The PDK used here is IHP SG13G2 with a modified .lib file: the timing, capacitance and power values were changed, while the .lef, .gds and wire RC files are unchanged. All results below are for the modified .lib, and differ from what the original PDK gives.

### src/rtl/fft_pkg.sv
// Shared FFT definitions: pairing-stage FSM encoding and butterfly pipeline depth.
package fft_pkg;

   typedef enum logic [1:0] {
      IDLE = 2'd0,
      FILL = 2'd1,
      PAIR = 2'd2
   } fft_feed_state_e;

   // Input-register plus multiply-register stages inside fft_complex_compute.
   localparam int unsigned FFT_BFLY_LATENCY = 2;

endpackage

### src/rtl/fft_butterfly_feeder_if.sv
// Sample-in / pair-out bus between the sample source, the feeder and the butterfly.
interface fft_butterfly_feeder_if #(
   parameter int unsigned DATA_WIDTH = 32,
   parameter int unsigned SPAN       = 8
);
   import fft_pkg::*;

   localparam int unsigned AW = $clog2(SPAN);

   logic                  in_valid;
   logic                  in_sof;
   logic [DATA_WIDTH-1:0] in_data;
   logic                  tw_we;
   logic [AW-1:0]         tw_addr;
   logic [DATA_WIDTH-1:0] tw_data;
   logic [DATA_WIDTH-1:0] x_N;
   logic [DATA_WIDTH-1:0] x_M;
   logic [DATA_WIDTH-1:0] w_N;
   logic                  out_valid;
   logic                  out_last;
   logic                  y_valid;
   logic                  y_last;
   logic                  err_sync;

   modport master (
      output in_valid, in_sof, in_data, tw_we, tw_addr, tw_data,
      input  x_N, x_M, w_N, out_valid, out_last, y_valid, y_last, err_sync
   );

   modport slave (
      input  in_valid, in_sof, in_data, tw_we, tw_addr, tw_data,
      output x_N, x_M, w_N, out_valid, out_last, y_valid, y_last, err_sync
   );

endinterface

### src/rtl/fft_twiddle_ram.sv
// Twiddle table: SPAN x DATA_WIDTH, synchronous write, registered read (old data on collision).
module fft_twiddle_ram
   import fft_pkg::*;
#(
   parameter int unsigned DATA_WIDTH = 32,
   parameter int unsigned SPAN       = 8
) (
   input  logic                          clk,
   input  logic                          rst,
   input  logic                          we,
   input  logic [$clog2(SPAN)-1:0]       waddr,
   input  logic [DATA_WIDTH-1:0]         wdata,
   input  logic                          re,
   input  logic [$clog2(SPAN)-1:0]       raddr,
   output logic [DATA_WIDTH-1:0]         rdata
);

   logic [DATA_WIDTH-1:0] mem_q [SPAN];
   logic [DATA_WIDTH-1:0] rdata_q;
   logic [DATA_WIDTH-1:0] rdata_d;

   // Read register holds its value when no read is requested.
   always_comb begin
      rdata_d = rdata_q;
      if (re) begin
         rdata_d = mem_q[raddr];
      end
   end

   always_ff @(posedge clk) begin
      if (rst) begin
         rdata_q <= '0;
      end else begin
         rdata_q <= rdata_d;
      end
   end

   // Storage is not reset; it is loaded by software before use.
   always_ff @(posedge clk) begin
      if (we) begin
         mem_q[waddr] <= wdata;
      end
   end

   assign rdata = rdata_q;

endmodule

### src/rtl/fft_butterfly_feeder.sv
// Radix-2 DIF pairing stage: buffers the first SPAN samples of a group and emits
// (buffered, incoming, twiddle) pairs with valid/last sideband for the butterfly.
module fft_butterfly_feeder
   import fft_pkg::*;
#(
   parameter int unsigned DATA_WIDTH = 32,
   parameter int unsigned SPAN       = 8
) (
   input logic                  clk,
   input logic                  rst,
   fft_butterfly_feeder_if.slave bus
);

   localparam int unsigned CNT_W = $clog2(SPAN);
   localparam int unsigned LAT   = FFT_BFLY_LATENCY;

   fft_feed_state_e       state_q, state_d;
   logic [CNT_W-1:0]      cnt_q, cnt_d;
   logic [DATA_WIDTH-1:0] x_n_q, x_n_d;
   logic [DATA_WIDTH-1:0] x_m_q, x_m_d;
   logic                  out_valid_q, out_valid_d;
   logic                  out_last_q, out_last_d;
   logic                  err_sync_q, err_sync_d;
   logic [LAT-1:0]        yv_q, yv_d;
   logic [LAT-1:0]        yl_q, yl_d;

   logic [DATA_WIDTH-1:0] sbuf_q [SPAN];
   logic                  sbuf_we;
   logic [CNT_W-1:0]      sbuf_waddr;
   logic                  tw_re;
   logic                  resync;
   logic                  cnt_last;
   logic [DATA_WIDTH-1:0] tw_rdata;

   assign cnt_last = (cnt_q == CNT_W'(SPAN - 1));

   // A start-of-frame anywhere past the first slot of a group restarts the group.
   assign resync = bus.in_valid && bus.in_sof &&
                   (((state_q == FILL) && (cnt_q != '0)) || (state_q == PAIR));

   always_comb begin
      state_d     = state_q;
      cnt_d       = cnt_q;
      x_n_d       = x_n_q;
      x_m_d       = x_m_q;
      out_valid_d = 1'b0;
      out_last_d  = 1'b0;
      err_sync_d  = 1'b0;
      sbuf_we     = 1'b0;
      sbuf_waddr  = cnt_q;
      tw_re       = 1'b0;

      if (resync) begin
         err_sync_d = 1'b1;
         sbuf_we    = 1'b1;
         sbuf_waddr = '0;
         cnt_d      = CNT_W'(1);
         state_d    = FILL;
      end else begin
         unique case (state_q)
            IDLE: begin
               if (bus.in_valid && bus.in_sof) begin
                  sbuf_we    = 1'b1;
                  sbuf_waddr = '0;
                  cnt_d      = CNT_W'(1);
                  state_d    = FILL;
               end
            end
            FILL: begin
               if (bus.in_valid) begin
                  sbuf_we = 1'b1;
                  if (cnt_last) begin
                     cnt_d   = '0;
                     state_d = PAIR;
                  end else begin
                     cnt_d = cnt_q + CNT_W'(1);
                  end
               end
            end
            PAIR: begin
               if (bus.in_valid) begin
                  x_n_d       = sbuf_q[cnt_q];
                  x_m_d       = bus.in_data;
                  tw_re       = 1'b1;
                  out_valid_d = 1'b1;
                  out_last_d  = cnt_last;
                  if (cnt_last) begin
                     cnt_d   = '0;
                     state_d = FILL;
                  end else begin
                     cnt_d = cnt_q + CNT_W'(1);
                  end
               end
            end
            default: begin
               state_d = IDLE;
               cnt_d   = '0;
            end
         endcase
      end
   end

   // Sideband delay matching the butterfly's output latency.
   always_comb begin
      yv_d[0] = out_valid_q;
      yl_d[0] = out_last_q;
      for (int unsigned i = 1; i < LAT; i++) begin
         yv_d[i] = yv_q[i-1];
         yl_d[i] = yl_q[i-1];
      end
   end

   always_ff @(posedge clk) begin
      if (rst) begin
         state_q     <= IDLE;
         cnt_q       <= '0;
         x_n_q       <= '0;
         x_m_q       <= '0;
         out_valid_q <= 1'b0;
         out_last_q  <= 1'b0;
         err_sync_q  <= 1'b0;
         yv_q        <= '0;
         yl_q        <= '0;
      end else begin
         state_q     <= state_d;
         cnt_q       <= cnt_d;
         x_n_q       <= x_n_d;
         x_m_q       <= x_m_d;
         out_valid_q <= out_valid_d;
         out_last_q  <= out_last_d;
         err_sync_q  <= err_sync_d;
         yv_q        <= yv_d;
         yl_q        <= yl_d;
      end
   end

   // First-half sample buffer; contents are don't-care until written.
   always_ff @(posedge clk) begin
      if (sbuf_we) begin
         sbuf_q[sbuf_waddr] <= bus.in_data;
      end
   end

   fft_twiddle_ram #(
      .DATA_WIDTH (DATA_WIDTH),
      .SPAN       (SPAN)
   ) u_twiddle_ram (
      .clk   (clk),
      .rst   (rst),
      .we    (bus.tw_we),
      .waddr (bus.tw_addr),
      .wdata (bus.tw_data),
      .re    (tw_re),
      .raddr (cnt_q),
      .rdata (tw_rdata)
   );

   assign bus.x_N       = x_n_q;
   assign bus.x_M       = x_m_q;
   assign bus.w_N       = tw_rdata;
   assign bus.out_valid = out_valid_q;
   assign bus.out_last  = out_last_q;
   assign bus.err_sync  = err_sync_q;
   assign bus.y_valid   = yv_q[LAT-1];
   assign bus.y_last    = yl_q[LAT-1];

endmodule

### src/flat_wrapper.sv
// flat-port wrapper written by rule: the top's interface ports become plain ports
module fft_butterfly_feeder_flat import fft_pkg::*;
#(
   parameter int unsigned DATA_WIDTH = 32,
   parameter int unsigned SPAN       = 8
)
  (clk, rst, bus_in_valid, bus_in_sof, bus_in_data, bus_tw_we, bus_tw_addr, bus_tw_data, bus_x_N, bus_x_M, bus_w_N, bus_out_valid, bus_out_last, bus_y_valid, bus_y_last, bus_err_sync);
  fft_butterfly_feeder_if #(.DATA_WIDTH(DATA_WIDTH), .SPAN(SPAN)) bus_i ();
  input logic clk;
  input logic rst;
  input wire logic [$bits(bus_i.in_valid)-1:0] bus_in_valid;
  input wire logic [$bits(bus_i.in_sof)-1:0] bus_in_sof;
  input wire logic [$bits(bus_i.in_data)-1:0] bus_in_data;
  input wire logic [$bits(bus_i.tw_we)-1:0] bus_tw_we;
  input wire logic [$bits(bus_i.tw_addr)-1:0] bus_tw_addr;
  input wire logic [$bits(bus_i.tw_data)-1:0] bus_tw_data;
  output wire logic [$bits(bus_i.x_N)-1:0] bus_x_N;
  output wire logic [$bits(bus_i.x_M)-1:0] bus_x_M;
  output wire logic [$bits(bus_i.w_N)-1:0] bus_w_N;
  output wire logic [$bits(bus_i.out_valid)-1:0] bus_out_valid;
  output wire logic [$bits(bus_i.out_last)-1:0] bus_out_last;
  output wire logic [$bits(bus_i.y_valid)-1:0] bus_y_valid;
  output wire logic [$bits(bus_i.y_last)-1:0] bus_y_last;
  output wire logic [$bits(bus_i.err_sync)-1:0] bus_err_sync;
  assign bus_i.in_valid = bus_in_valid;
  assign bus_i.in_sof = bus_in_sof;
  assign bus_i.in_data = bus_in_data;
  assign bus_i.tw_we = bus_tw_we;
  assign bus_i.tw_addr = bus_tw_addr;
  assign bus_i.tw_data = bus_tw_data;
  assign bus_x_N = bus_i.x_N;
  assign bus_x_M = bus_i.x_M;
  assign bus_w_N = bus_i.w_N;
  assign bus_out_valid = bus_i.out_valid;
  assign bus_out_last = bus_i.out_last;
  assign bus_y_valid = bus_i.y_valid;
  assign bus_y_last = bus_i.y_last;
  assign bus_err_sync = bus_i.err_sync;
  fft_butterfly_feeder #(.DATA_WIDTH(DATA_WIDTH), .SPAN(SPAN)) u_core (.clk(clk), .rst(rst), .bus(bus_i));
endmodule
### config.mk
export PLATFORM = ihp-sg13g2
export DESIGN_NAME = fft_butterfly_feeder_flat
export DESIGN_NICKNAME = d
export VERILOG_FILES = /design/src/rtl/fft_pkg.sv /design/src/rtl/fft_butterfly_feeder_if.sv /design/src/rtl/fft_twiddle_ram.sv /design/src/rtl/fft_butterfly_feeder.sv /design/src/flat_wrapper.sv
export SDC_FILE = /design/constraint.sdc
export NUM_CORES = 1
export LEC_CHECK = 0
export ABC_CLOCK_PERIOD_IN_PS = 1400
export BUFFER_PORTS_ARGS = -buffer_cell sg13g2_buf_2
export CORE_MARGIN = 24
export CORE_UTILIZATION = 35
export CTS_CLUSTER_SIZE = 4
export DETAILED_ROUTE_END_ITERATION = 10
export LIB_FILES = /design/modified/sg13g2_stdcell_typ_1p20V_25C.lib
export PLACE_DENSITY_LB_ADDON = 0.25
export SYNTH_ARGS = -nofsm -noshare
export SYNTH_HDL_FRONTEND = slang
export SYNTH_HIERARCHICAL = 1
export SYNTH_SLANG_ARGS = --single-unit
### constraint.sdc
create_clock -name clk -period 1.4 [get_ports clk]
set_input_delay 0.28 -clock clk [delete_from_list [all_inputs] [get_ports clk]]
set_output_delay 0.28 -clock clk [all_outputs]
set_load 0.005 [all_outputs]
### ihp-sg13g2_excerpts/config.mk
# Some lines of ihp-sg13g2/config.mk
# The design's config.mk overrides what is set with ?=.
export DONT_USE_CELLS += \
sg13g2_lgcp_1 \
sg13g2_sighold \
sg13g2_slgcp_1 \
sg13g2_dfrbp_2
export IO_PLACER_V ?= Metal2
export IO_PLACER_H ?= Metal3
export CORE_MARGIN ?= 17.5
export PLACE_DENSITY ?= 0.65
export MIN_ROUTING_LAYER    ?= Metal2
export MAX_ROUTING_LAYER    ?= Metal5
### ihp-sg13g2_excerpts/tech.lef
# Some lines of ihp-sg13g2/lef/sg13g2_tech.lef
LAYER Metal1
  TYPE ROUTING ;
  DIRECTION HORIZONTAL ;
  PITCH 0.42 ;
  WIDTH 0.16 ;
END Metal1
LAYER Metal2
  TYPE ROUTING ;
  DIRECTION VERTICAL ;
  PITCH 0.48 ;
  WIDTH 0.20 ;
END Metal2
LAYER Metal3
  TYPE ROUTING ;
  DIRECTION HORIZONTAL ;
  PITCH 0.42 ;
  WIDTH 0.20 ;
END Metal3
LAYER Metal4
  TYPE ROUTING ;
  DIRECTION VERTICAL ;
  PITCH 0.48 ;
  WIDTH 0.20 ;
END Metal4
LAYER Metal5
  TYPE ROUTING ;
  DIRECTION HORIZONTAL ;
  PITCH 0.42 ;
  WIDTH 0.20 ;
END Metal5
# Some lines of ihp-sg13g2/lef/sg13g2_stdcell.lef
SITE CoreSite
  CLASS CORE ;
  SIZE 0.48 BY 3.78 ;
END CoreSite
### ihp-sg13g2_excerpts/setRC.tcl
# Some lines of ihp-sg13g2/setRC.tcl
# Resistance in kohm and capacitance in pF, per um of wire. Final timing uses extracted values instead.
set_layer_rc -layer Metal2 -resistance 2.53519E-03 -capacitance 1.69121E-04
set_layer_rc -layer Metal3 -resistance 1.54329E-03 -capacitance 1.82832E-04
set_layer_rc -layer Metal4 -resistance 6.31424E-04 -capacitance 1.66454E-04
set_layer_rc -layer Metal5 -resistance 6.84051E-04 -capacitance 8.57431E-05
set_wire_rc -signal -resistance 2.07259E-03 -capacitance 1.73072E-04
set_wire_rc -clock -resistance 2.48603E-03 -capacitance 1.44812E-04
### ihp-sg13g2_excerpts/modified/cells.lib
/* modified .lib: these are not the original PDK's values */
/* An excerpt, not the whole library; the values are the modified ones that the flow read. It holds,
   for a selection of cell families, the type with the most total area after synthesis of the first
   run. It also covers part of the worst setup path after synthesis of the first run. Some of that
   path's arcs have their delay table, with only the index points near the path's slews and loads.
   Where several tables fit an arc's edges, the slowest sets its delay; tables that set no delay on
   this path are left out. The other tables are samples, cut to their first index points. Everything
   else is left out. */
/* /design/modified/sg13g2_stdcell_typ_1p20V_25C.lib (modified) */
library (sg13g2_stdcell_typ_1p20V_25C) {
  delay_model : table_lookup;
  capacitive_load_unit (1,pf);
  leakage_power_unit : "1pW";
  time_unit : "1ns";
  voltage_unit : "1V";
  nom_voltage : 1.2;
  power_lut_template (POWER_7x7ds1) {
    variable_1 : input_transition_time;
    variable_2 : total_output_net_capacitance;
  }
  lu_table_template (TIMING_DELAY_7x7ds1) {
    variable_1 : input_net_transition;
    variable_2 : total_output_net_capacitance;
  }
  power_lut_template (passive_POWER_7x1ds1) {
    variable_1 : input_transition_time;
  }
  cell (sg13g2_a21oi_2) {
    area : 14.5152;
    pin (Y) {
      direction : "output";
      function : "!((A1*A2)+B1)";
      timing () {
        related_pin : "B1";
        timing_sense : negative_unate;
        timing_type : combinational;
        when : "(A1 * !A2)";
        cell_rise (TIMING_DELAY_7x7ds1) {
          index_1 ("0.0186, 0.0966, 0.174");
          index_2 ("0.001, 0.0468, 0.078");
          values ( \
            "0.052661, 0.232129, 0.350729", \
            "0.0865311, 0.278289, 0.397193", \
            "0.106331, 0.322699, 0.442986" \
          );
        }
      }
    }
    pin (A1) {
      direction : "input";
      capacitance : 0.00482482;
    }
    pin (A2) {
      direction : "input";
      capacitance : 0.00504663;
    }
    pin (B1) {
      direction : "input";
      capacitance : 0.00468129;
    }
  }
  cell (sg13g2_a221oi_1) {
    area : 14.5152;
    cell_leakage_power : 176.799;
    pin (Y) {
      direction : "output";
      function : "!((A1*A2)+(B1*B2)+C1)";
    }
    pin (A1) {
      direction : "input";
      capacitance : 0.00246224;
    }
    pin (A2) {
      direction : "input";
      capacitance : 0.00249205;
    }
    pin (B1) {
      direction : "input";
      capacitance : 0.00242736;
    }
    pin (B2) {
      direction : "input";
      capacitance : 0.00250709;
    }
    pin (C1) {
      direction : "input";
      capacitance : 0.0023704;
    }
  }
  cell (sg13g2_and2_1) {
    area : 9.072;
    cell_leakage_power : 159.628;
    pin (X) {
      direction : "output";
      function : "(A*B)";
      timing () {
        related_pin : "A";
        timing_sense : positive_unate;
        timing_type : combinational;
        cell_rise (TIMING_DELAY_7x7ds1) {
          index_1 ("0.0186, 0.0966, 0.174");
          index_2 ("0.001, 0.0234, 0.039");
          values ( \
            "0.0841978, 0.171554, 0.227057", \
            "0.125079, 0.213671, 0.269077", \
            "0.151906, 0.241548, 0.297241" \
          );
        }
      }
    }
    pin (A) {
      direction : "input";
      capacitance : 0.00249171;
    }
    pin (B) {
      direction : "input";
      capacitance : 0.0024854;
    }
  }
  cell (sg13g2_buf_1) {
    area : 7.2576;
    pin (X) {
      direction : "output";
      function : "A";
      timing () {
        related_pin : "A";
        timing_sense : positive_unate;
        timing_type : combinational;
        cell_rise (TIMING_DELAY_7x7ds1) {
          index_1 ("0.0186, 0.0966, 0.174");
          index_2 ("0.001, 0.0234, 0.039");
          values ( \
            "0.0596411, 0.138378, 0.190669", \
            "0.0995692, 0.179074, 0.23145", \
            "0.124546, 0.204935, 0.257212" \
          );
        }
      }
    }
    pin (A) {
      direction : "input";
      capacitance : 0.00208232;
    }
  }
  cell (sg13g2_buf_2) {
    area : 9.072;
    pin (X) {
      direction : "output";
      function : "A";
      timing () {
        related_pin : "A";
        timing_sense : positive_unate;
        timing_type : combinational;
        cell_rise (TIMING_DELAY_7x7ds1) {
          index_1 ("0.0186, 0.0966");
          index_2 ("0.001, 0.0468");
          values ( \
            "0.067282, 0.151442", \
            "0.11221, 0.197668" \
          );
        }
      }
    }
    pin (A) {
      direction : "input";
      capacitance : 0.00240972;
    }
  }
  cell (sg13g2_buf_8) {
    area : 23.5872;
    cell_leakage_power : 1323.04;
    pin (X) {
      direction : "output";
      function : "A";
    }
    pin (A) {
      direction : "input";
      capacitance : 0.00788052;
    }
  }
  cell (sg13g2_dfrbpq_1) {
    area : 48.9888;
    cell_leakage_power : 643.25;
    pin (Q) {
      direction : "output";
      function : "IQ";
      timing () {
        related_pin : "CLK";
        timing_sense : non_unate;
        timing_type : rising_edge;
        cell_rise (TIMING_DELAY_7x7ds1) {
          index_1 ("0.0186, 0.0966, 0.174");
          index_2 ("0.001, 0.0234");
          values ( \
            "0.139118, 0.197185", \
            "0.172556, 0.231135", \
            "0.195401, 0.253873" \
          );
        }
      }
    }
    pin (CLK) {
      direction : "input";
      capacitance : 0.00268659;
      internal_power () {
        rise_power (passive_POWER_7x1ds1) {
          index_1 ("0.0186, 0.0966, 0.174");
          values ( \
            "0.00972118, 0.00938124, 0.00940447" \
          );
        }
      }
    }
    pin (D) {
      direction : "input";
      capacitance : 0.00137703;
    }
    pin (RESET_B) {
      direction : "input";
      capacitance : 0.00493406;
    }
    ff (IQ,IQN) {
      clear : "RESET_B'";
      clocked_on : "CLK";
      next_state : "D";
    }
  }
  cell (sg13g2_inv_1) {
    area : 5.4432;
    cell_leakage_power : 119.076;
    pin (Y) {
      direction : "output";
      function : "!(A)";
    }
    pin (A) {
      direction : "input";
      capacitance : 0.00217926;
    }
  }
  cell (sg13g2_inv_4) {
    area : 10.8864;
    pin (Y) {
      direction : "output";
      function : "!(A)";
      timing () {
        related_pin : "A";
        timing_sense : negative_unate;
        timing_type : combinational;
        cell_rise (TIMING_DELAY_7x7ds1) {
          index_1 ("0.0186, 0.0966");
          index_2 ("0.001, 0.0936");
          values ( \
            "0.0193836, 0.0979151", \
            "0.0360366, 0.147116" \
          );
        }
      }
    }
    pin (A) {
      direction : "input";
      capacitance : 0.00852804;
    }
  }
  cell (sg13g2_mux2_1) {
    area : 18.144;
    cell_leakage_power : 403.996;
    pin (X) {
      direction : "output";
      function : "(!S*A0)+(S*A1)";
      timing () {
        related_pin : "A0";
        timing_sense : positive_unate;
        timing_type : combinational;
        cell_rise (TIMING_DELAY_7x7ds1) {
          index_1 ("0.0186, 0.0966, 0.174");
          index_2 ("0.001, 0.0234, 0.039");
          values ( \
            "0.074652, 0.141382, 0.183326", \
            "0.108209, 0.175254, 0.217289", \
            "0.131045, 0.198933, 0.241104" \
          );
        }
      }
      internal_power () {
        related_pin : "S";
        rise_power (POWER_7x7ds1) {
          index_1 ("0.0186, 0.0966");
          index_2 ("0.001, 0.0234, 0.039");
          values ( \
            "0.0133429, 0.0139023, 0.0139428", \
            "0.0132086, 0.0137397, 0.0138255" \
          );
        }
      }
    }
    pin (A0) {
      direction : "input";
      capacitance : 0.00236347;
    }
    pin (A1) {
      direction : "input";
      capacitance : 0.00245192;
    }
    pin (S) {
      direction : "input";
      capacitance : 0.00429276;
    }
  }
  cell (sg13g2_nand2_1) {
    area : 7.2576;
    pin (Y) {
      direction : "output";
      function : "!(A*B)";
      timing () {
        related_pin : "B";
        timing_sense : negative_unate;
        timing_type : combinational;
        cell_fall (TIMING_DELAY_7x7ds1) {
          index_1 ("0.0186, 0.0966");
          index_2 ("0.001, 0.0234, 0.039");
          values ( \
            "0.0340091, 0.12433, 0.186103", \
            "0.0579036, 0.160108, 0.222642" \
          );
        }
      }
    }
    pin (A) {
      direction : "input";
      capacitance : 0.00282821;
    }
    pin (B) {
      direction : "input";
      capacitance : 0.00291856;
    }
  }
  cell (sg13g2_nand2b_2) {
    area : 14.5152;
    cell_leakage_power : 270.309;
    pin (Y) {
      direction : "output";
      function : "!(!A_N*B)";
    }
    pin (A_N) {
      direction : "input";
      capacitance : 0.00215569;
    }
    pin (B) {
      direction : "input";
      capacitance : 0.00550335;
    }
  }
  cell (sg13g2_nor2_1) {
    area : 7.2576;
    cell_leakage_power : 99.5082;
    pin (Y) {
      direction : "output";
      function : "!(A+B)";
    }
    pin (A) {
      direction : "input";
      capacitance : 0.00234132;
    }
    pin (B) {
      direction : "input";
      capacitance : 0.00224768;
    }
  }
  cell (sg13g2_nor2b_2) {
    area : 12.7008;
    pin (Y) {
      direction : "output";
      function : "!(A+!B_N)";
      timing () {
        related_pin : "A";
        timing_sense : negative_unate;
        timing_type : combinational;
        cell_rise (TIMING_DELAY_7x7ds1) {
          index_1 ("0.0186, 0.0966");
          index_2 ("0.001, 0.0468, 0.078");
          values ( \
            "0.0254992, 0.138542, 0.213386", \
            "0.0425834, 0.167862, 0.242822" \
          );
        }
      }
    }
    pin (A) {
      direction : "input";
      capacitance : 0.00436717;
    }
    pin (B_N) {
      direction : "input";
      capacitance : 0.00206396;
    }
  }
  cell (sg13g2_o21ai_1) {
    area : 9.072;
    cell_leakage_power : 259.612;
    pin (Y) {
      direction : "output";
      function : "!((A1+A2)*B1)";
      timing () {
        related_pin : "A1";
        timing_sense : negative_unate;
        timing_type : combinational;
        cell_fall (TIMING_DELAY_7x7ds1) {
          index_1 ("0.0966, 0.174, 0.3294, 0.6408");
          index_2 ("0.001, 0.0234, 0.039");
          values ( \
            "0.0790692, 0.190679, 0.261074", \
            "0.0970769, 0.222802, 0.295977", \
            "0.120388, 0.274913, 0.356347", \
            "0.148599, 0.354735, 0.453459" \
          );
        }
      }
      internal_power () {
        related_pin : "B1";
        rise_power (POWER_7x7ds1) {
          index_1 ("0.0186, 0.0966");
          index_2 ("0.001, 0.0234, 0.039");
          values ( \
            "0.00191602, 0.00249704, 0.00248842", \
            "0.0017425, 0.00223001, 0.0022741" \
          );
        }
      }
    }
    pin (A1) {
      direction : "input";
      capacitance : 0.00343898;
    }
    pin (A2) {
      direction : "input";
      capacitance : 0.00340741;
    }
    pin (B1) {
      direction : "input";
      capacitance : 0.00327382;
    }
  }
  cell (sg13g2_or2_1) {
    area : 9.072;
    cell_leakage_power : 133.278;
    pin (X) {
      direction : "output";
      function : "(A+B)";
      timing () {
        related_pin : "A";
        timing_sense : positive_unate;
        timing_type : combinational;
        cell_rise (TIMING_DELAY_7x7ds1) {
          index_1 ("0.0186, 0.0966, 0.174");
          index_2 ("0.001, 0.0234");
          values ( \
            "0.040584, 0.0880855", \
            "0.0673419, 0.11522", \
            "0.0845978, 0.133102" \
          );
        }
      }
    }
    pin (A) {
      direction : "input";
      capacitance : 0.00234531;
    }
    pin (B) {
      direction : "input";
      capacitance : 0.00218226;
    }
  }
  cell (sg13g2_tiehi) {
    area : 7.2576;
    cell_leakage_power : 101.035;
    pin (L_HI) {
      direction : "output";
      function : "1";
    }
  }
}
The following results are with the modified .lib, not the original.
# The excerpt's cells in the synthesized netlist of the first run

Cells by type:

| cell type                     | count | area of all instances (µm²) |
|---|---|---|
| dfrbpq_1                      | 620   | 30,373.1 |
| mux2_1                        | 519   | 9,416.7 |
| o21ai_1                       | 239   | 2,168.2 |
| nand2b_2                      | 92    | 1,335.4 |
| buf_8                         | 55    | 1,297.3 |
| a221oi_1                      | 44    | 638.7 |
| buf_1                         | 86    | 624.2 |
| nand2_1                       | 82    | 595.1 |
| a21oi_2                       | 33    | 479.0 |
| buf_2                         | 46    | 417.3 |
| nor2_1                        | 43    | 312.1 |
| and2_1                        | 33    | 299.4 |
| or2_1                         | 5     | 45.4 |
| inv_1                         | 7     | 38.1 |
| nor2b_2                       | 2     | 25.4 |
| inv_4                         | 2     | 21.8 |
| tiehi                         | 2     | 14.5 |
| types not in the excerpt (18) | 393   | 5,876.5 |
| total                         | 2,303 | 53,978.1 |

# Worst setup path after synthesis of the first run, arc by arc

Ideal clock, no wire load.

Path kind: input-to-reg
Arrival at the input port: 0.2800 ns

Arcs:

| cell type | pins  | transitions | slew at the input (ns) | load capacitance (pF) | arc delay (ns) |
|---|---|---|---|---|---|
| buf_2     | A->X  | fall->fall  | 0.0000                 | 0.0192                | 0.0920 |
| nor2b_2   | A->Y  | fall->rise  | 0.0499                 | 0.0142                | 0.0663 |
| nand2_1   | B->Y  | rise->fall  | 0.0666                 | 0.0024                | 0.0547 |
| buf_2     | A->X  | fall->fall  | 0.0344                 | 0.0196                | 0.1122 |
| inv_4     | A->Y  | fall->rise  | 0.0516                 | 0.0297                | 0.0551 |
| buf_2     | A->X  | rise->rise  | 0.0498                 | 0.0298                | 0.1384 |
| buf_4     | A->X  | rise->rise  | 0.0858                 | 0.0268                | 0.1538 |
| buf_1     | A->X  | rise->rise  | 0.0551                 | 0.0379                | 0.2060 |
| o21ai_1   | A1->Y | rise->fall  | 0.1946                 | 0.0046                | 0.1208 |
| a21oi_2   | B1->Y | fall->rise  | 0.0720                 | 0.0014                | 0.0774 |

Data arrival time: 1.3566 ns
Data required time: 1.2865 ns
Setup slack: -0.0700 ns

The following results are with the modified .lib, not the original.
==> impl_metrics.ini, run 1 <==
[routing]
drt_iter0_markers = 806
dr_total_vias = 19500
drc = 0
first_pass_iters = 5
ant_nets = 0
viasPerCell = 5.62
wl_per_cell_um = 31.7
wirelength_mm = 110

[logic_synthesis]
synth_most_common_cell = dfrbpq_1
synth_seq_cells = 620
synthFlopType = dfrbpq_1
post_synth.cell_area_avg_um2 = 23.4
synth_top_area_share_pct = 56.3
ys_types = 35
synth_top_cells_by_area = dfrbpq_1 (56%), mux2_1 (17%), o21ai_1 (4.0%)
yosys.area.top_type = dfrbpq_1
yosysWarnings = 5
syn_area_um2 = 54000
synthTopCellsByCount = dfrbpq_1 (620), mux2_1 (519), o21ai_1 (239), nand2b_1 (121), nand2b_2 (92)
synthCells = 2303
seq_area_frac_synth_pct = 56.3

[power]
sw_frac_of_total_pct = 13.9
seq_power_share_pct = 36.3
pwr-share-comb_pct = 6.5
powerDensity_nw_per_um2 = 921
switchingPower_uw = 9190
p_clk_share_pct = 57.2
leakage_uw = 9.83
ir_drop_mv = 18.5
internal_power_uw = 56800

[hold_path]
hold_path.class = input port to register

[setup_path]
required_ns = 1.77
critPathCaptureType = register
critPathMaxStageDelay_ns = 0.29
timing.critical_path.from_type = register
crit_family = compound AO/OA/AOI/OAI gates
crit_path_cell_trace = buf_8 > buf_4 > buf_2 > o21ai_1 > a221oi_1 > a21o_1
critical_path_buf_inv_count = 3
cp_data_arrival_time_ns = 1.74
cp_max_fo = 8
slowest_stage = a221oi_1
crit_type = register to register

[global_routing]
grt_max_degree = 17
grt_remaining_overflow = 0
grt_usage_pct = 7.30
grt_pass1_vias = 21600
antenna_found_initial = 0
grt_pass1_wl_mm = 165

[floorplanning]
design.die.area_um2 = 194000
design.core.area_um2 = 153000
io_pins = 173
die_w_um = 441
die-height_um = 441
nWellTaps = 0
std_cell_rows = 103
start_util_pct = 35.3

[cells_and_area]
final_cell_count_no_fill = 3475
final_nets = 3544
drive_gt1_share_pct = 21.3
final_area_um2 = 71600
n_antenna_cell = 0
utilization_pct = 46.9
area_delta_synth_final_pct = 32.7

[clock_network]
clock_sinks = 620
clk_pin_slew_ns = 0.02
ctsHtreeMaxLevel = 5
cts_made_buffers = 204
cts_tree = built
root_buffer = buf_16
clock_latency_ns = 0.49
clk_path_buf_depth = 4

[sta]
period_minus_slack_ns = 1.37
finalMaxSlewViolations = 0
fmax_mhz = 728
setup_violations = 0
drv_fanout = 1
slew_headroom_pct = 83.9
clock_skew_ns = 0.0186
setup_ws_ns = 0.0272
rsz0062_at_grt = true
tightestPinTransition_ns = 0.403
fin_crit_sh_pct = 98.1
hold_viol_final = 0

[status]
violations = fanout limit
status = finished, violations left

[placed_design]
place_hpwl_mm = 80.2
io_buffers = 172
routabilityCongestion = 0.498
placed_area_um2 = 60900
dp.cells = 3193
dp_worst_setup_slack_ns = -0.165

[job]
max-cap-violations = 0
## worst paths after layout
kind / start / end / slack, ns / cells after the start
max: u_core/cnt_q[1] / u_core/bus.x_N[16] / 0.03 / 6
max reg2reg: u_core/cnt_q[1] / u_core/bus.x_N[16] / 0.03 / 6
min: bus_tw_data[11] / u_core/u_twiddle_ram/mem_q[5][11] / 0.07 / 2
min reg2reg: u_core/yl_q[0] / u_core/yl_q[1] / 0.22 / 1
## what timing repair did
| item | in CTS | in global routing |
|---|---|---|
| pin swaps | 4 | 10 |
| setup buffers | 1 | 10 |
| resized for setup | 6 | 15 |
| hold buffers | 59 | 3 |
| hold endpoints to repair | 209 | 9 |
| endpoints found under the setup margin | 61 | 69 |
## stage by stage
| stage | hold slack, ns | power (uW) | setup TNS, ns |
|---|---|---|---|
| global placement | 0.215 | 28100 | -4.22 |
| CTS | 0.000503 | 66200 | 0 |
| global route | 0.0101 | 67600 | -0.0789 |
| floorplan | 0.212 | 27300 | -1.13 |
| finish | 0.0734 | 66000 | 0 |
| detailed placement | 0.216 | 28200 | -6.54 |
## placed cells by master (no fill, tap or decap), drive strengths merged, types with 5 or more instances in the layout
cell type,netlist,routed
nand2,82,82
dlygate4sd3,0,62
buf,246,738
nor3,20,20
dfrbpq,620,620
a221oi,44,44
a21oi,92,92
nand2b,213,213
and3,20,20
nor2,43,43
o21ai,239,239
nor2b,19,19
a22oi,9,9
mux4,36,36
a21o,30,30
tiehi,2,620
and2,33,33
inv,9,9
mux2,519,519
nand3,13,13
or2,5,5
## per-layer routing
metal | share of wire (%) | GRT usage, % | wire length [um] | up-vias
Metal5 | 0 | 0 | 0 | -
Metal4 | 0.74 | 0.0235 | 810 | 0
Metal3 | 47 | 12.6 | 51500 | 169
Metal2 | 52 | 17.0 | 57700 | 8995
Metal1 | - | - | - | 10400
## final cells by class
cell class                 instances  area (um2)
sequential                       620       30400
multi-input combinational       1426       19600
fill                            8476       81200
clock buffer                     209        9480
tie                              620        4500
inverter                           9        59.9
timing repair buffer             591        7570
## power by group through the flow
stage               logic [uW]  registers (uW)  clock network, uW
floorplan                 3400           23900                  0
global placement          4030           24100                  0
detailed placement        4070           24100                  0
CTS                       4250           24000              38000
global route              4580           24100              38900
finish                    4260           24000              37800
## worst reg2reg max path, stage delays in order, from the launching register on
cell	delay [ns]
dfrbpq_2	0.23
buf_8	0.15
buf_4	0.15
buf_2	0.14
o21ai_1	0.10
a221oi_1	0.29
a21o_1	0.22
## state kept, by name, indices dropped and copies added (netlist names)
name,count
u_core/u_twiddle_ram/rdata,32
u_core/bus.err_sync,1
u_core/cnt_q,3
u_core/bus.x_N,32
u_core/yl_q,2
u_core/u_twiddle_ram/mem_q,256
u_core/bus.x_M,32
u_core/sbuf_q,256
u_core/state_q,2
u_core/yv_q,2
u_core/bus.out_last,1
u_core/bus.out_valid,1
## cells by family (layout without fill, tap and decap cells)
kind of cell / Yosys count / after routing / share of synthesized area (%)
multiplexers: 555 / 555 / 20.0
AO/OA/AOI/OAI: 414 / 414 / 7.97
flip-flops: 620 / 620 / 56.3
AND/OR/NAND/NOR: 457 / 457 / 8.41
other: 2 / 620 / 0.0269
buffers and inverters: 255 / 809 / 7.34
(Power assumes the default switching activity.)
==> run 2: changes to the inputs <==
--- a/config.mk
+++ b/config.mk
@@ -8,7 +8,7 @@
 export ABC_CLOCK_PERIOD_IN_PS = 1400
 export BUFFER_PORTS_ARGS = -buffer_cell sg13g2_buf_2
 export CORE_MARGIN = 24
-export CORE_UTILIZATION = 35
+export CORE_UTILIZATION = 50
 export CTS_CLUSTER_SIZE = 4
 export DETAILED_ROUTE_END_ITERATION = 10
 export LIB_FILES = /design/modified/sg13g2_stdcell_typ_1p20V_25C.lib
The following results are with the modified .lib, not the original.
==> run 2 against run 1 <==
Effect of this change: the flow still finishes with violations (fanout limit); register-to-register slack gained 0.02 ns; clock-buffer cell count did not move; fmax up 1.4%; total power is 0.13% lower; non-clock buffer count fell by 15; sequential power is essentially flat; first-iteration DRC count grew 4.6%; combinational power is essentially flat; setup slack improved by 0.019 ns; critical path type unchanged; largest cell class unchanged; largest power group unchanged.
==> impl_metrics.ini, run 2 (synthesized netlist as in run 1, its figures left out) <==
[status]
status = finished, violations left
violations = fanout limit

[sta]
drv_fanout = 1
setup_violations = 0
tightestPinTransition_ns = 0.357
setup_ws_ns = 0.0460
period_minus_slack_ns = 1.35
whs_ns = 0.0571
clock_skew_ns = 0.00963
fin_crit_sh_pct = 96.7
hold_viol_final = 0
fmax_mhz = 739
slew_headroom_pct = 85.8
finalMaxSlewViolations = 0

[power]
powerDensity_nw_per_um2 = 927
leakage_uw = 4.95
ir_drop_mv = 44.1

[routing]
wl_per_cell_um = 31.0
drc = 0
viasPerCell = 5.74
dr_total_vias = 19900
drt_iter0_markers = 843
first_pass_iters = 4
wirelength_mm = 107
ant_nets = 0

[floorplanning]
design.die.area_um2 = 142000
nWellTaps = 0
die_w_um = 377
start_util_pct = 50.6
die-height_um = 377
design.core.area_um2 = 107000
io_pins = 173
std_cell_rows = 86

[hold_path]
hold_path.class = input port to register

[job]
max-cap-violations = 0

[cells_and_area]
n_antenna_cell = 0
final_common_cell = tiehi
top_regs = u_core/sbuf_q: 256 flops, u_core/u_twiddle_ram/mem_q: 256 flops
layout_common_cells = tiehi (620), dfrbpq_1 (618), mux2_1 (519)
final_nets = 3529
area_delta_synth_final_pct = 31.7
drive_gt1_share_pct = 20.8

[clock_network]
ctsHtreeMaxLevel = 5
clk_pin_slew_ns = 0.02
clock_sinks = 620
cts_tree = built
cts_made_buffers = 204
root_buffer = buf_16
clock_latency_ns = 0.48
clk_path_buf_depth = 4

[global_routing]
grt_max_degree = 17
antenna_found_initial = 1
grt_busiest_layer = Metal2
grtUsagemetal3_pct = 15.3
grt_remaining_overflow = 0
grt_pass1_wl_mm = 161
grt_util_metal4_pct = 0.160
grt_usage_pct = 9.74
use_metal2_pct = 24.4
grt_pass1_vias = 21500

[setup_path]
cp_max_fo = 8
crit_type = register to register
r2r_slack_ns = 0.05
required_ns = 1.78
cp_data_arrival_time_ns = 1.73
critPathCaptureType = register
timing.critical_path.from_type = register

[placed_design]
routabilityCongestion = 0.504
io_buffers = 172
dp_worst_setup_slack_ns = -0.212
place_hpwl_mm = 76.7
==> run 2: cell types whose count changed in the layout (fill, tap and decap cells not counted), moves of 9 or more <==
| cell | change |
|---|---|
| buf_1 | +23 |
| buf_4 | -9 |
| buf_8 | -10 |
| dlygate4sd3_1 | -19 |
==> run 2: area by class of cell <==
class	instances	area, um2
timing repair buffer	576	7060
sequential	620	30400
clock buffer	209	9480
multi-input combinational	1426	19600
tie	620	4500
fill	4605	35600
inverter	9	59.9
==> run 2: timing repair <==
item / in CTS / in global routing
hold buffers: 40 / 3
setup buffers: 0 / 5
cloned: 0 / 0
endpoints found under the setup margin: 20 / 15
resized for setup: 11 / 9
endpoints found under the hold margin: 60 / 4
pin swaps: 3 / 5
==> run 2: final timing paths <==
| check | start | end | cells after the start |
|---|---|---|---|
| max | u_core/cnt_q[1] | u_core/bus.x_N[16] | 6 |
| min | bus_tw_data[18] | u_core/u_twiddle_ram/mem_q[0][18] | 2 |
| min reg2reg | u_core/yv_q[0] | u_core/yv_q[1] | 1 |
| max reg2reg | u_core/cnt_q[1] | u_core/bus.x_N[16] | 6 |
==> run 2: worst max-delay path, stage by stage (launching register included) <==
cell	delay [ns]
dfrbpq_2	0.21
buf_8	0.13
buf_2	0.15
buf_8	0.13
o21ai_1	0.10
a221oi_1	0.31
a21o_1	0.22
==> run 2: per-layer routing <==
metal,routed length [um],share of wire (%)
Metal2,58900,55
Metal3,46000,43
Metal4,2150,2.0
Metal5,0,0
==> run 2: stage by stage <==
step           instance area [um2]  util [%]  TNS [ns]  std cells  power [uW]
2_1_floorplan                58500         -     -1.13       2921       27300
3_3_place_gp                 60800      56.9   -0.0843       3199       28100
3_5_place_dp                 60800      57.0     -1.65       3203       28200
4_1_cts                      71000      66.5         0       3452       66000
5_1_grt                      71100      66.6  -0.00183       3460       67300
6_report                     71100      66.6         0       3460       65900
==> run 2: power by group <==
group          switching (uW)  internal (uW)  total [uW]
sequential                667          23300       24000
clock                    7220          30400       37700
combinational            1250           2990        4240
total                    9140          56800       65900
